**src/rtl/ins_step_sequencer_pkg.sv**
```systemverilog
// ============================================================================
// Module      : ins_step_sequencer_pkg
// Description : ISA constants (instruction IDs, InsM/cond codes) and
//               per-instruction step-length helpers.
// Revision    : 1.0 - initial release
// ============================================================================
`default_nettype none

package ins_step_sequencer_pkg;

    localparam int STEP_BITS = 3;
    localparam int ID_BITS   = 6;

    localparam logic [STEP_BITS-1:0] STEP_MAX = 3'd4;

    localparam logic [ID_BITS-1:0] ID_NONE  = 6'h00;
    localparam logic [ID_BITS-1:0] ID_LHI   = 6'h01;
    localparam logic [ID_BITS-1:0] ID_LLI   = 6'h02;
    localparam logic [ID_BITS-1:0] ID_LDRRI = 6'h03;
    localparam logic [ID_BITS-1:0] ID_LDRRR = 6'h04;
    localparam logic [ID_BITS-1:0] ID_STRRI = 6'h05;
    localparam logic [ID_BITS-1:0] ID_STRRR = 6'h06;
    localparam logic [ID_BITS-1:0] ID_ADD   = 6'h07;
    localparam logic [ID_BITS-1:0] ID_ADC   = 6'h08;
    localparam logic [ID_BITS-1:0] ID_SUB   = 6'h09;
    localparam logic [ID_BITS-1:0] ID_SBB   = 6'h0A;
    localparam logic [ID_BITS-1:0] ID_CMP   = 6'h0B;
    localparam logic [ID_BITS-1:0] ID_ADDI  = 6'h0C;
    localparam logic [ID_BITS-1:0] ID_SUBI  = 6'h0D;
    localparam logic [ID_BITS-1:0] ID_MOV   = 6'h0E;
    localparam logic [ID_BITS-1:0] ID_BCC   = 6'h0F;
    localparam logic [ID_BITS-1:0] ID_BCS   = 6'h10;
    localparam logic [ID_BITS-1:0] ID_BEQ   = 6'h11;
    localparam logic [ID_BITS-1:0] ID_BNE   = 6'h12;
    localparam logic [ID_BITS-1:0] ID_BAL   = 6'h13;
    localparam logic [ID_BITS-1:0] ID_JMP   = 6'h14;
    localparam logic [ID_BITS-1:0] ID_JALRL = 6'h15;
    localparam logic [ID_BITS-1:0] ID_JALRR = 6'h16;
    localparam logic [ID_BITS-1:0] ID_JR    = 6'h17;
    localparam logic [ID_BITS-1:0] ID_OUTR  = 6'h18;
    localparam logic [ID_BITS-1:0] ID_HLT   = 6'h19;

    localparam logic [4:0] M_ALU   = 5'b00000;
    localparam logic [4:0] M_LHI   = 5'b00001;
    localparam logic [4:0] M_LLI   = 5'b00010;
    localparam logic [4:0] M_LDRRI = 5'b00011;
    localparam logic [4:0] M_LDRRR = 5'b00100;
    localparam logic [4:0] M_STRRI = 5'b00101;
    localparam logic [4:0] M_STRRR = 5'b00110;
    localparam logic [4:0] M_ADDI  = 5'b00111;
    localparam logic [4:0] M_SUBI  = 5'b01000;
    localparam logic [4:0] M_MOV   = 5'b01011;
    localparam logic [4:0] M_BR    = 5'b11000;
    localparam logic [4:0] M_BAL   = 5'b11001;
    localparam logic [4:0] M_JMP   = 5'b10000;
    localparam logic [4:0] M_JALRL = 5'b10001;
    localparam logic [4:0] M_JALRR = 5'b10010;
    localparam logic [4:0] M_JR    = 5'b10011;
    localparam logic [4:0] M_SYS   = 5'b11100;

    localparam logic [2:0] COND_CC = 3'b011;
    localparam logic [2:0] COND_CS = 3'b010;
    localparam logic [2:0] COND_EQ = 3'b001;
    localparam logic [2:0] COND_NE = 3'b000;
    localparam logic [2:0] COND_AL = 3'b110;

    typedef enum logic [0:0] {
        ST_ACTIVE = 1'b0,
        ST_HALTED = 1'b1
    } seq_state_e;

    // Final step of each instruction; 0 means "no normal completion" (illegal, HLT).
    function automatic logic [STEP_BITS-1:0] last_step(input logic [ID_BITS-1:0] id);
        case (id)
            ID_LHI, ID_LLI, ID_MOV, ID_JMP, ID_JR, ID_BCC, ID_BCS,
            ID_BEQ, ID_BNE, ID_BAL, ID_OUTR:                           last_step = 3'd2;
            ID_ADD, ID_ADC, ID_SUB, ID_SBB, ID_CMP, ID_ADDI, ID_SUBI,
            ID_JALRL, ID_JALRR, ID_STRRI, ID_STRRR:                    last_step = 3'd3;
            ID_LDRRI, ID_LDRRR:                                        last_step = 3'd4;
            default:                                                   last_step = 3'd0;
        endcase
    endfunction

    function automatic logic uses_alu(input logic [ID_BITS-1:0] id);
        case (id)
            ID_ADD, ID_ADC, ID_SUB, ID_SBB, ID_CMP, ID_ADDI, ID_SUBI,
            ID_LDRRI, ID_LDRRR, ID_STRRI, ID_STRRR: uses_alu = 1'b1;
            default:                                uses_alu = 1'b0;
        endcase
    endfunction

endpackage

`default_nettype wire

```
**src/rtl/ins_step_sequencer_decode.sv**
```systemverilog
// ============================================================================
// Module      : ins_step_sequencer_decode
// Description : Combinational instruction-word to instruction-ID decoder.
// Revision    : 1.0 - initial release
// ============================================================================
`default_nettype none

module ins_step_sequencer_decode
    import ins_step_sequencer_pkg::*;
(
    input  logic [15:0]        ins,
    output logic [ID_BITS-1:0] id,
    output logic               legal
);

    logic [4:0] w_insm;
    logic [2:0] w_cond;
    logic [1:0] w_insl;

    assign w_insm = ins[15:11];
    assign w_cond = ins[10:8];
    assign w_insl = ins[1:0];

    always_comb begin
        id = ID_NONE;
        case (w_insm)
            M_ALU: begin
                case (w_insl)
                    2'b00:   id = ID_ADD;
                    2'b01:   id = ID_ADC;
                    2'b10:   id = ID_SUB;
                    default: id = ID_SBB;
                endcase
            end
            M_LHI:   id = ID_LHI;
            M_LLI:   id = ID_LLI;
            M_LDRRI: id = ID_LDRRI;
            M_LDRRR: if (w_insl == 2'b00) id = ID_LDRRR;
            M_STRRI: id = ID_STRRI;
            M_STRRR: begin
                if (w_insl == 2'b00)      id = ID_STRRR;
                else if (w_insl == 2'b01) id = ID_CMP;
            end
            M_ADDI:  id = ID_ADDI;
            M_SUBI:  id = ID_SUBI;
            M_MOV:   id = ID_MOV;
            M_BR: begin
                case (w_cond)
                    COND_CC: id = ID_BCC;
                    COND_CS: id = ID_BCS;
                    COND_EQ: id = ID_BEQ;
                    COND_NE: id = ID_BNE;
                    default: id = ID_NONE;
                endcase
            end
            M_BAL:   if (w_cond == COND_AL) id = ID_BAL;
            M_JMP:   id = ID_JMP;
            M_JALRL: id = ID_JALRL;
            M_JALRR: id = ID_JALRR;
            M_JR:    id = ID_JR;
            M_SYS: begin
                if (w_insl == 2'b00)      id = ID_OUTR;
                else if (w_insl == 2'b01) id = ID_HLT;
            end
            default: id = ID_NONE;
        endcase
    end

    assign legal = (id != ID_NONE);

endmodule

`default_nettype wire

```
**src/rtl/ins_step_sequencer.sv**
```systemverilog
// ============================================================================
// Module      : ins_step_sequencer
// Description : Multicycle step sequencer: fetch/decode, step counter, halt
//               flag and step-qualified control strobes.
// Revision    : 1.0 - initial release
// ============================================================================
`default_nettype none

module ins_step_sequencer
    import ins_step_sequencer_pkg::*;
#(
    parameter int CNT_W = 3,
    parameter int ID_W  = 6
) (
    input  logic             clk,
    input  logic             rst,
    input  logic             ins_valid,
    input  logic [15:0]      ins,
    input  logic             resume,
    output logic             ins_ready,
    output logic [ID_W-1:0]  ins_id,
    output logic [CNT_W-1:0] cnt,
    output logic             alu_or_not,
    output logic             buff_pc,
    output logic             illegal,
    output logic             halted
);

    seq_state_e       r_state;
    seq_state_e       w_state_nxt;
    logic [CNT_W-1:0] r_cnt;
    logic [CNT_W-1:0] w_cnt_nxt;
    logic [ID_W-1:0]  r_id;
    logic [ID_W-1:0]  w_id_nxt;

    logic [ID_W-1:0]  w_dec_id;
    logic             w_dec_legal;
    logic [CNT_W-1:0] w_last;
    logic             w_active;
    logic             w_step1;
    logic             w_illegal_step;
    logic             w_hlt_step;

    ins_step_sequencer_decode u_decode (
        .ins   (ins),
        .id    (w_dec_id),
        .legal (w_dec_legal)
    );

    assign w_last         = last_step(r_id);
    assign w_active       = (r_state == ST_ACTIVE);
    assign w_step1        = w_active && (r_cnt == CNT_W'(1));
    // A zero ID at step 1 can only come from a word that failed decode.
    assign w_illegal_step = w_step1 && (r_id == ID_NONE);
    assign w_hlt_step     = w_step1 && (r_id == ID_HLT);

    always_comb begin
        w_state_nxt = r_state;
        w_cnt_nxt   = r_cnt;
        w_id_nxt    = r_id;
        case (r_state)
            ST_ACTIVE: begin
                if (r_cnt == '0) begin
                    if (ins_valid) begin
                        w_id_nxt  = w_dec_legal ? w_dec_id : ID_NONE;
                        w_cnt_nxt = CNT_W'(1);
                    end
                end else if (r_cnt > STEP_MAX) begin
                    w_cnt_nxt = '0;
                end else if (w_hlt_step) begin
                    w_state_nxt = ST_HALTED;
                end else if (r_cnt < w_last) begin
                    w_cnt_nxt = r_cnt + CNT_W'(1);
                end else begin
                    w_cnt_nxt = '0;
                end
            end
            ST_HALTED: begin
                if (resume) begin
                    w_state_nxt = ST_ACTIVE;
                    w_cnt_nxt   = '0;
                end else if (r_cnt > STEP_MAX) begin
                    w_cnt_nxt = '0;
                end
            end
            default: begin
                w_state_nxt = ST_ACTIVE;
                w_cnt_nxt   = '0;
            end
        endcase
    end

    always_ff @(posedge clk) begin
        if (rst) begin
            r_state <= ST_ACTIVE;
            r_cnt   <= '0;
            r_id    <= '0;
        end else begin
            r_state <= w_state_nxt;
            r_cnt   <= w_cnt_nxt;
            r_id    <= w_id_nxt;
        end
    end

    assign ins_ready  = w_active && (r_cnt == '0);
    assign ins_id     = r_id;
    assign cnt        = r_cnt;
    assign halted     = (r_state == ST_HALTED);
    assign illegal    = w_illegal_step;
    assign alu_or_not = w_active && (r_cnt == CNT_W'(2)) && uses_alu(r_id);
    assign buff_pc    = w_active && (r_cnt != '0) && (r_cnt <= STEP_MAX)
                        && ((r_cnt == w_last) || w_illegal_step);

endmodule

`default_nettype wire

```
**config.mk**
```make
export PLATFORM = ihp-sg13g2
export DESIGN_NAME = ins_step_sequencer
export DESIGN_NICKNAME = d
export VERILOG_FILES = /design/src/rtl/ins_step_sequencer_pkg.sv /design/src/rtl/ins_step_sequencer_decode.sv /design/src/rtl/ins_step_sequencer.sv
export SDC_FILE = /design/constraint.sdc
export NUM_CORES = 1
export LEC_CHECK = 0
export ABC_CLOCK_PERIOD_IN_PS = 1300
export BUFFER_PORTS_ARGS = -buffer_cell sg13g2_buf_4
export CAP_MARGIN = 5
export CORE_MARGIN = 22
export CORE_UTILIZATION = 49
export DETAILED_ROUTE_END_ITERATION = 8
export MAX_ROUTING_LAYER = Metal4
export PLACE_DENSITY_LB_ADDON = 0.1
export RECOVER_POWER = 50
export SYNTH_ARGS = -nofsm -noshare
export SYNTH_HDL_FRONTEND = slang
export SYNTH_SLANG_ARGS = --single-unit
```
**constraint.sdc**
```tcl
create_clock -name clk -period 1.3 [get_ports clk]
set_input_delay 0.195 -clock clk [delete_from_list [all_inputs] [get_ports clk]]
set_output_delay 0.195 -clock clk [all_outputs]
set_load 0.005 [all_outputs]
```
==> impl_metrics.env, run 1 <==
export IMPL_status="finished with violations"
export IMPL_violations="negative setup slack"
export IMPL_clkTransAtPathRegs_ns=0.08
export IMPL_hold_viol=0
export IMPL_tap_cells=0
export IMPL_finalCritPeriodShare_pct=102.1
export IMPL_worst_slack_ns=-0.02776
export IMPL_drv_fanout=0
export IMPL_max_slew_margin_pct=90.33
export IMPL_worstSetupStartpointType="register"
export IMPL_grt_max_degree=9
export IMPL_yosysSeqAreaShare_pct=30.00
export IMPL_setup_viol=5
export IMPL_cp_arrival_ns=1.38
export IMPL_cts_htree_levels=1
export IMPL_path_max_fanout=8
export IMPL_drt_first_iter_violations=75
export IMPL_end_kind="register"
export IMPL_clockRootBuffer="buf_2"
export IMPL_ys_ff_latch=13
export IMPL_initial_utilization_pct=50.61
export IMPL_antenna_cells=0
export IMPL_ir_worst_vdd_mv=5.162
export IMPL_dpl_instance_area_um2=2892
export IMPL_die_h_um=109.8
export IMPL_wl_metal4_um=237
export IMPL_clock_latency_ns=0.18
export IMPL_fp_dieArea_um2=12060
export IMPL_worst_slew_pin_slew_ns=0.2425
export IMPL_grt_usage_pct=8.538
export IMPL_rows=17
export IMPL_wl_um=5175
export IMPL_path_cells="nor4_2 -> nand2_2 -> a221oi_1 -> a221oi_1 -> buf_2 -> or2_1 -> mux2_1 -> nor3_2"
export IMPL_synthFlopType="dfrbpq_1"
export IMPL_vias_per_cell=5.615
export IMPL_clock_sinks=13
export IMPL_cts_tree="built"
export IMPL_wl_metal2_um=2857
export IMPL_fmax_ghz=0.7531
export IMPL_coreArea_um2=4195
export IMPL_routed_top_layer="Metal4"
export IMPL_cpPeakStageDelay_ns=0.21
export IMPL_yosysWarnings=1
export IMPL_grt_remaining_overflow=0
export IMPL_avgSynthCellArea_um2=13.44
export IMPL_hold_slack_ns=0.2683
export IMPL_firstDrtPassIters=4
export IMPL_p_total_mw=1.431
export IMPL_power_density_nw_per_um2=464.8
export IMPL_critPathRequiredTime_ns=1.35
export IMPL_dieWidth_um=109.8
export IMPL_synthDominantCellAreaShare_pct=30.00
export IMPL_drc=0
export IMPL_ctsHoldBuffers=0
export IMPL_drtAntennaViolNets=0
export IMPL_ios=34
export IMPL_cts_buffer_depth=2
export IMPL_grt_first_pass_wirelength_um=8503
export IMPL_p_leak_nw=89.83
export IMPL_layout_drive_gt1_share_pct=23.02
export IMPL_period_needed_ns=1.328
export IMPL_synthCells=158
export IMPL_fin_area_um2=3079
export IMPL_drv_cap=0
export IMPL_hold_path_class="input pin to register"
export IMPL_dp_hpwl_um=4316
export IMPL_grt_pass1_vias=1376
export IMPL_place_congestion=0.6444
export IMPL_syn_area_um2=2123
export IMPL_finalNonFillerCells=252
export IMPL_crit_slowest_cell="dfrbpq_2"
export IMPL_area_growth_pct=45.04
export IMPL_ys_types=34
export IMPL_yosys_top_cells_area="dfrbpq_1 30%, nor4_1 5.1%, a221oi_1 4.8%, nor2_1 4.8%, a21oi_1 4.7%"
export IMPL_dp_cells=238
export IMPL_avgRoutedWirePerCell_um=20.54
export IMPL_path_common_cell="a221oi_1"
export IMPL_portBuffers=26
export IMPL_wl_metal3_um=2080
export IMPL_fin_worst_skew_ns=0.007573
export IMPL_cts_buffers=3
export IMPL_num_vias=1415
export IMPL_crit_type="register to register"
export IMPL_antenna_found_initial=0
export IMPL_nNetsFinal=273
export IMPL_synth_area_leader_cell="dfrbpq_1"
export IMPL_post_place_ws_ns=-0.1135
export IMPL_drv_slew=0
export IMPL_rsz0062_at_grt="true"
cell usage in the layout (no fill, tap or decap), drive strengths merged:
| cell type | Yosys | layout |
|---|---|---|
| a21o | 1 | 1 |
| tielo | 1 | 1 |
| inv | 14 | 15 |
| dlygate4sd2 | 0 | 5 |
| and4 | 2 | 2 |
| a22oi | 1 | 1 |
| dfrbpq | 13 | 13 |
| nor4 | 13 | 13 |
| a221oi | 7 | 7 |
| tiehi | 1 | 13 |
| xnor2 | 3 | 3 |
| and2 | 1 | 1 |
| or2 | 3 | 3 |
| or4 | 5 | 5 |
| o21ai | 11 | 11 |
| or3 | 1 | 1 |
| nand4 | 4 | 4 |
| nand2 | 8 | 8 |
| nor2b | 7 | 7 |
| mux2 | 1 | 1 |
| nand3b | 2 | 2 |
| nand2b | 6 | 6 |
| a21oi | 11 | 11 |
| nor3 | 6 | 6 |
| and3 | 4 | 4 |
| nor2 | 14 | 14 |
| xor2 | 4 | 4 |
| buf | 10 | 86 |
| nand3 | 4 | 4 |
flip-flops by register name (all words and copies together) (netlist names), named ones only:
name,count
w_last,3
cnt,3
ins_id,5
halted,1
worst max-delay path, delay by kind of cell, from the launching register on:
kind	cells	cell delay [ns]
muxes	1	0.13
AOI/OAI and AO/OA	2	0.22
buffers and inverters	1	0.11
DFF	1	0.21
and+or+nand+nor	4	0.53
worst paths after layout:
kind	to	startpoint	depth (start not counted)	slack, ns
max	w_last[2]	cnt[1]	8	-0.03
min	ins_id[0]	rst	3	0.27
max reg2reg	w_last[2]	cnt[1]	8	-0.03
min reg2reg	cnt[2]	cnt[2]	3	0.46
through the flow:
step / setup TNS (ns) / util (%)
6_report: -0.04675 / 73.40
5_1_grt: -0.7098 / 73.40
4_1_cts: -0.1287 / 71.80
3_5_place_dp: -0.3939 / 68.94
3_3_place_gp: -0.3212 / 68.94
2_1_floorplan: -0.03479 / -
cells in the mapped netlist, types with 2 or more instances:
library cell	count
a21oi_1	11
nor4_2	3
nor2_1	14
nand2_1	6
or4_1	5
nand4_1	4
nand3b_1	2
nor3_1	4
and3_1	4
buf_1	7
dfrbpq_1	13
and4_1	2
xnor2_1	3
o21ai_1	11
nand2b_1	6
nand3_1	4
or2_1	3
nor3_2	2
nor2b_1	7
nor4_1	10
buf_2	2
nand2_2	2
a221oi_1	7
xor2_1	4
inv_1	13
where the power goes:
| part | internal [mW] | total, mW | switching (mW) |
|---|---|---|---|
| combinational | 0.327 | 0.624 | 0.297 |
| sequential | 0.641 | 0.675 | 0.0343 |
| clock | 0.0488 | 0.132 | 0.0828 |
| total | 1.02 | 1.43 | 0.414 |
cell families after synthesis:
logic type      after synthesis  share of synthesized area [%]
compound gates               31                          15.30
mux                           1                         0.8547
flops                        13                          30.00
xor+xnor                      7                          4.786
other cells                   2                         0.6838
simple gates                 80                          39.32
buf+inv                      24                          9.060
per-layer routing:
layer / up-vias / global-route usage (%)
Metal1: 751 / -
Metal2: 618 / 17.25
Metal3: 46 / 8.412
Metal4: 0 / 0
Metal5: - / -
what timing repair did:
action,4_1_cts,5_1_grt
setup buffers,3,7
endpoints found under the hold margin,0,0
gates resized for setup,12,3
pin swaps,7,7
endpoints found under the setup margin,6,8
layout make-up:
class                      count  area, um^2
clock buffer                   3       27.22
timing repair buffer          88       890.9
multi-input combinational    119        1330
tie                           14       101.6
sequential                    13       642.3
fill                         201        1116
clock inverter                 1       5.443
inverter                      14       81.65
Note: power is estimated with default switching activity, not from simulation.
==> run 2: changes to the inputs <==
CORE_UTILIZATION = 50   (was 49)
CTS_BUF_LIST = sg13g2_buf_2   (was unset)
==> run 2 against run 1 <==
Via count down 1.1%. Cell count down 1.2%. Combinational power up 3%. Total power up 1.5%. Critical path depth unchanged. Clock power about the same. Clock-buffer cell count unchanged. Non-clock buffer count down 3. The flow still finishes with violations (negative setup slack).
==> impl_metrics.env, run 2 (synthesis results as in run 1) <==
export IMPL_status="finished with violations"
export IMPL_violations="negative setup slack"
export IMPL_p_leak_nw=84.35
export IMPL_wl_metal3_um=2085
export IMPL_grt_usage_pct=8.701
export IMPL_end_kind="register"
export IMPL_max_slew_margin_pct=89.93
export IMPL_cts_tree="built"
export IMPL_wl_metal2_um=2811
export IMPL_seq_power_share_pct=46.5
export IMPL_clkTransAtPathRegs_ns=0.08
export IMPL_dp_hpwl_um=4060
export IMPL_dpl_instance_area_um2=2916
export IMPL_total_switching_power_uw=424.0
export IMPL_layout_drive_gt1_share_pct=26.91
export IMPL_power_density_nw_per_um2=467.1
export IMPL_drtAntennaViolNets=0
export IMPL_min_from="resume"
export IMPL_clockRootBuffer="buf_2"
export IMPL_avgRoutedWirePerCell_um=20.39
export IMPL_fin_area_um2=3110
export IMPL_antenna_cells=0
export IMPL_die_h_um=109.2
export IMPL_drv_fanout=0
export IMPL_worst_slack_ns=-0.1028
export IMPL_most_common_layout_cells="37 x buf_1, 24 x buf_4, 19 x buf_2"
export IMPL_nFillCells=212
export IMPL_drv_slew=0
export IMPL_ctsHoldBuffers=0
export IMPL_mostFrequentLayoutCell="buf_1"
export IMPL_finalCritPeriodShare_pct=107.9
export IMPL_rsz0062_at_grt="true"
export IMPL_drv_cap=0
export IMPL_fin_worst_skew_ns=0.005357
export IMPL_wl_um=5077
export IMPL_dieWidth_um=109.2
export IMPL_fp_dieArea_um2=11920
export IMPL_r2r_start="cnt[1]"
export IMPL_dp_cells=238
export IMPL_crit_type="register to register"
export IMPL_cts_buffer_depth=2
export IMPL_worstSetupStartpointType="register"
export IMPL_nNetsFinal=270
export IMPL_portBuffers=26
export IMPL_area_growth_pct=46.50
export IMPL_drc=0
export IMPL_fmax_ghz=0.7128
export IMPL_grt_pass1_vias=1451
export IMPL_largest_reg_flops=5
export IMPL_power_report_internal_total_mw=1.029
export IMPL_clock_latency_ns=0.18
export IMPL_antenna_found_initial=0
export IMPL_hold_path_class="input pin to register"
export IMPL_path_max_fanout=7
export IMPL_rows=17
export IMPL_cpPeakStageDelay_ns=0.21
export IMPL_wl_metal4_um=180
export IMPL_routed_top_layer="Metal4"
export IMPL_ir_worst_vdd_mv=5.268
export IMPL_power_frac_clock_pct=9.3
export IMPL_crit_slowest_cell="dfrbpq_2"
export IMPL_power_frac_comb_pct=44.3
export IMPL_drt_first_iter_violations=78
export IMPL_cp_arrival_ns=1.46
export IMPL_critPathRequiredTime_ns=1.36
export IMPL_vias_per_cell=5.622
export IMPL_cts_buffers=3
export IMPL_place_congestion=0.6375
export IMPL_clock_sinks=13
export IMPL_grt_max_degree=9
export IMPL_critPathBufInv=2
export IMPL_finalNonFillerCells=249
export IMPL_grt_remaining_overflow=0
export IMPL_period_needed_ns=1.403
export IMPL_hold_viol=0
export IMPL_path_cells="nor4_2 -> nand2_2 -> or4_1 -> o21ai_1 -> buf_2 -> inv_4 -> and3_1 -> nor3_2"
export IMPL_ios=34
export IMPL_coreArea_um2=4164
export IMPL_firstDrtPassIters=4
export IMPL_grt_first_pass_wirelength_um=8589
export IMPL_swShare_pct=29.19
export IMPL_tap_cells=0
export IMPL_p_total_mw=1.453
export IMPL_num_vias=1400
export IMPL_worst_slew_pin_slew_ns=0.2524
export IMPL_initial_utilization_pct=50.98
export IMPL_post_route_util_pct=74.68
export IMPL_critPathTopFamily="simple AND/OR/NAND/NOR gates"
export IMPL_cts_htree_levels=1
export IMPL_crit_start="cnt[1]"
export IMPL_setup_viol=7
==> run 2: changes by cell type in the layout (fill, tap and decap cells not counted) <==
cell / before / now
nor2_2: 1 / 2
nor4_2: 5 / 6
nor4_1: 8 / 7
buf_8: 2 / 3
buf_1: 46 / 37
dfrbpq_1: 10 / 9
buf_2: 16 / 19
buf_4: 22 / 24
nor2_1: 13 / 12
dfrbpq_2: 3 / 4
==> run 2: repair_timing <==
item,CTS,global route
setup buffers,4,4
gates resized for setup,15,7
endpoints found under the setup margin,7,11
pin swaps,6,9
==> run 2: tightest hold or removal path, stage by stage <==
cell and delay [ns]:
buf_4 0.06, nor2b_1 0.05, nor2b_1 0.06, nor2_1 0.04
==> run 2: area by class of cell <==
cell class / count / area [um^2] / share of cell area, %
Clock inverter: 1 / 5.443 / 0.1750
Multi-Input combinational cell: 119 / 1344 / 43.23
Clock buffer: 3 / 27.22 / 0.8751
Inverter: 14 / 81.65 / 2.625
Sequential cell: 13 / 644.1 / 20.71
Tie cell: 14 / 101.6 / 3.267
Timing Repair Buffer: 85 / 905.4 / 29.11
==> run 2: per-layer routing <==
metal / global-route usage (%) / vias to the layer above
Metal1: - / 746
Metal2: 17.02 / 618
Metal3: 8.864 / 36
Metal4: 0.1606 / 0
Metal5: - / -
==> run 2: per-stage QoR <==
step	setup TNS, ns	hold slack [ns]	worst slack (ns)
global route	-1.390	0.2374	-0.2088
floorplan	-0.03479	0.3350	-0.01576
global placement	-0.3138	0.3928	-0.07308
detailed placement	-0.5964	0.4016	-0.1277
finish	-0.5938	0.2465	-0.1028
CTS	-0.4043	0.2302	-0.07834
==> run 2: power by group through the flow <==
stage / combinational [mW] / clock (mW) / sequential [mW]
after global routing: 0.704 / 0.156 / 0.678
after floorplan: 0.318 / 0 / 0.682
after CTS: 0.622 / 0.142 / 0.676
after global placement: 0.554 / 0 / 0.683
after detailed placement: 0.569 / 0 / 0.685
final: 0.643 / 0.134 / 0.675
==> run 2: final timing paths <==
kind               endpoint  slack (ns)  cells past startpoint
setup / recovery  w_last[0]       -0.10                      8
hold / removal       halted        0.25                      4
setup reg to reg  w_last[0]       -0.10                      8
hold reg to reg      cnt[2]        0.43                      3
==> run 3: changes to the inputs <==
ABC_AREA = 1   (was unset)
==> run 3 against run 2 <==
The run now ends clean. Cell area decreased by 12%. Total power increased by 23%. Wire length decreased by 8.9%. Via count decreased by 5.0%. Register-to-register slack improved by 0.15 ns. Worst hold slack got worse by 0.028 ns.
==> impl_metrics.env, run 3 <==
export IMPL_drv_cap=0
export IMPL_worst_slew_pin_slew_ns=0.2169
export IMPL_drt_first_iter_violations=61
export IMPL_critPathRequiredTime_ns=1.11
export IMPL_dieWidth_um=109.1
export IMPL_tap_cells=0
export IMPL_portBuffers=26
export IMPL_power_density_nw_per_um2=648.9
export IMPL_end_kind="output pin"
export IMPL_hold_path_class="input pin to register"
export IMPL_drv_fanout=0
export IMPL_avgRoutedWirePerCell_um=18.65
export IMPL_setup_viol=0
export IMPL_crit_start="halted"
export IMPL_area_growth_pct=29.71
export IMPL_place_congestion=0.6379
export IMPL_clock_latency_ns=0.18
export IMPL_r2r_start="halted"
export IMPL_clock_sinks=13
export IMPL_synthFlopType="dfrbpq_1"
export IMPL_grt_usage_pct=7.718
export IMPL_yosys_top_cells_area="dfrbpq_1 30%, nand2_1 14%, nor2_1 9.6%, inv_1 7.7%, a21oi_1 6.4%"
export IMPL_worstHoldEndpoint="ins_id[4]"
export IMPL_fmax_ghz=0.7967
export IMPL_synth_most_common_cell="nand2_1"
export IMPL_dpl_instance_area_um2=2607
export IMPL_hold_viol=0
export IMPL_cts_buffers=3
export IMPL_yosysWarnings=1
export IMPL_dp_hpwl_um=3758
export IMPL_path_cells="nor2_2 -> buf_1 -> nand2_2 -> nor3_2 -> a21oi_2 -> nor4_2 -> buf_4"
export IMPL_r2r_end="w_last[2]"
export IMPL_fin_worst_skew_ns=0.006077
export IMPL_min_from="rst"
export IMPL_nNetsFinal=269
export IMPL_grt_remaining_overflow=0
export IMPL_syn_area_um2=2119
export IMPL_wl_um=4624
export IMPL_fp_dieArea_um2=11900
export IMPL_hold_depth=2
export IMPL_finalNonFillerCells=248
export IMPL_critPathBufInv=2
export IMPL_yosysSeqAreaShare_pct=30.05
export IMPL_crit_slowest_cell="dfrbpq_2"
export IMPL_mostFrequentLayoutCell="nand2_1"
export IMPL_max_slew_margin_pct=91.35
export IMPL_die_h_um=109.1
export IMPL_drc=0
export IMPL_cp_arrival_ns=1.06
export IMPL_ys_types=26
export IMPL_clockRootBuffer="buf_2"
export IMPL_dp_cells=238
export IMPL_largest_reg_flops=5
export IMPL_yosys_top_cells_count="41 x nand2_1, 30 x inv_1, 28 x nor2_1"
export IMPL_num_vias=1330
export IMPL_rr_worst_depth=11
export IMPL_synth_area_leader_cell="dfrbpq_1"
export IMPL_rsz0062_at_grt="true"
export IMPL_drv_slew=0
export IMPL_coreArea_um2=4164
export IMPL_path_max_fanout=3
export IMPL_reg2reg_slack_ns=0.05
export IMPL_cts_tree="built"
export IMPL_ctsHoldBuffers=0
export IMPL_status="complete, no violations"
export IMPL_grt_first_pass_wirelength_um=7639
export IMPL_antenna_found_initial=0
export IMPL_initial_utilization_pct=50.89
export IMPL_layout_drive_gt1_share_pct=22.18
export IMPL_tns_ns=0
export IMPL_ios=34
export IMPL_ys_ff_latch=13
export IMPL_synthCells=196
export IMPL_post_route_util_pct=66.01
export IMPL_crit_type="register to output pin"
export IMPL_rows=17
export IMPL_worstSetupStartpointType="register"
export IMPL_antenna_cells=0
export IMPL_worst_slack_ns=0.04487
export IMPL_grt_pass1_vias=1321
export IMPL_cpPeakStageDelay_ns=0.21
export IMPL_cts_buffer_depth=2
export IMPL_avgSynthCellArea_um2=10.81
export IMPL_post_place_ws_ns=0.01843
export IMPL_critPathTopFamily="simple AND/OR/NAND/NOR gates"
export IMPL_ir_worst_vdd_mv=4.983
export IMPL_fin_area_um2=2749
export IMPL_drtAntennaViolNets=0
export IMPL_cts_htree_levels=1
export IMPL_most_common_layout_cells="38 x nand2_1, 31 x inv_1, 25 x nor2_1"
export IMPL_vias_per_cell=5.363
export IMPL_synthDominantCellAreaShare_pct=30.05
export IMPL_finalCritPeriodShare_pct=96.55
export IMPL_clkTransAtPathRegs_ns=0.08
export IMPL_p_leak_nw=99.96
export IMPL_firstDrtPassIters=4
export IMPL_period_needed_ns=1.255
export IMPL_grt_max_degree=9
==> run 3: cell count changes after synthesis, sizes merged, moves of 5 or more <==
cell / delta
nor4: -11
nor3: +6
nand3: +10
inv: +19
nand2: +36
nor2: +17
a21oi: +6
buf: -8
or4: -5
a221oi: -7
==> run 3: worst max path at each step <==
stage | slack (ns) | cells after the start | endpoint
final | 0.04 | 7 | buff_pc
after global routing | -0.03 | 11 | w_last[0]
after CTS | 0.005 | 7 | buff_pc
after detailed placement | 0.02 | 9 | w_last[0]
after global placement | 0.05 | 12 | w_last[2]
after floorplan | 0.19 | 12 | w_last[1]
==> run 3: layer usage <==
layer	routed length, um	share of wire (%)	track usage [%]
Metal2	2592	56	14.85
Metal3	1893	41	8.150
Metal4	137	3.0	0
Metal5	0	0	-
==> run 3: area by class of cell <==
type,count,area (um^2)
fill,238,1415
tie,14,101.6
clock inverter,1,5.443
clock buffer,3,27.22
multi-input combinational,146,1306
sequential,13,644.1
inverter,33,185.1
timing repair buffer,38,479.0
==> run 3: cells by family after synthesis <==
group / share of synthesized area (%)
compound gates: 13.10
buf+inv: 9.761
flops: 30.05
other cells: 0.6850
simple gates: 46.41
==> run 3: worst reg2reg max path, stage delays in order (launching register included) <==
cell and delay, ns:
dfrbpq_2 0.21, nor2_2 0.08, nand2_2 0.06, nor2b_2 0.13, inv_2 0.07, buf_1 0.08
a21oi_2 0.07, nor2b_2 0.15, nand2_1 0.09, nand2_1 0.06, nand2b_1 0.06, nor2b_1 0.06
==> run 3: report_power, final <==
part           switching, mW  internal (mW)
clock network         0.0885         0.0489
registers             0.0538          0.713
logic                  0.483          0.396
==> run 3: stage by stage <==
stage,total power [mW],hold WS [ns]
global placement,1.542,0.3467
CTS,1.711,0.2159
global route,1.904,0.2090
detailed placement,1.563,0.3478
finish,1.784,0.2188
floorplan,1.245,0.3444
==> run 3: timing repair <==
action	4_1_cts	5_1_grt
endpoints found under the setup margin	1	5
gates resized for setup	3	13
pin swaps	1	10
setup buffers	0	6
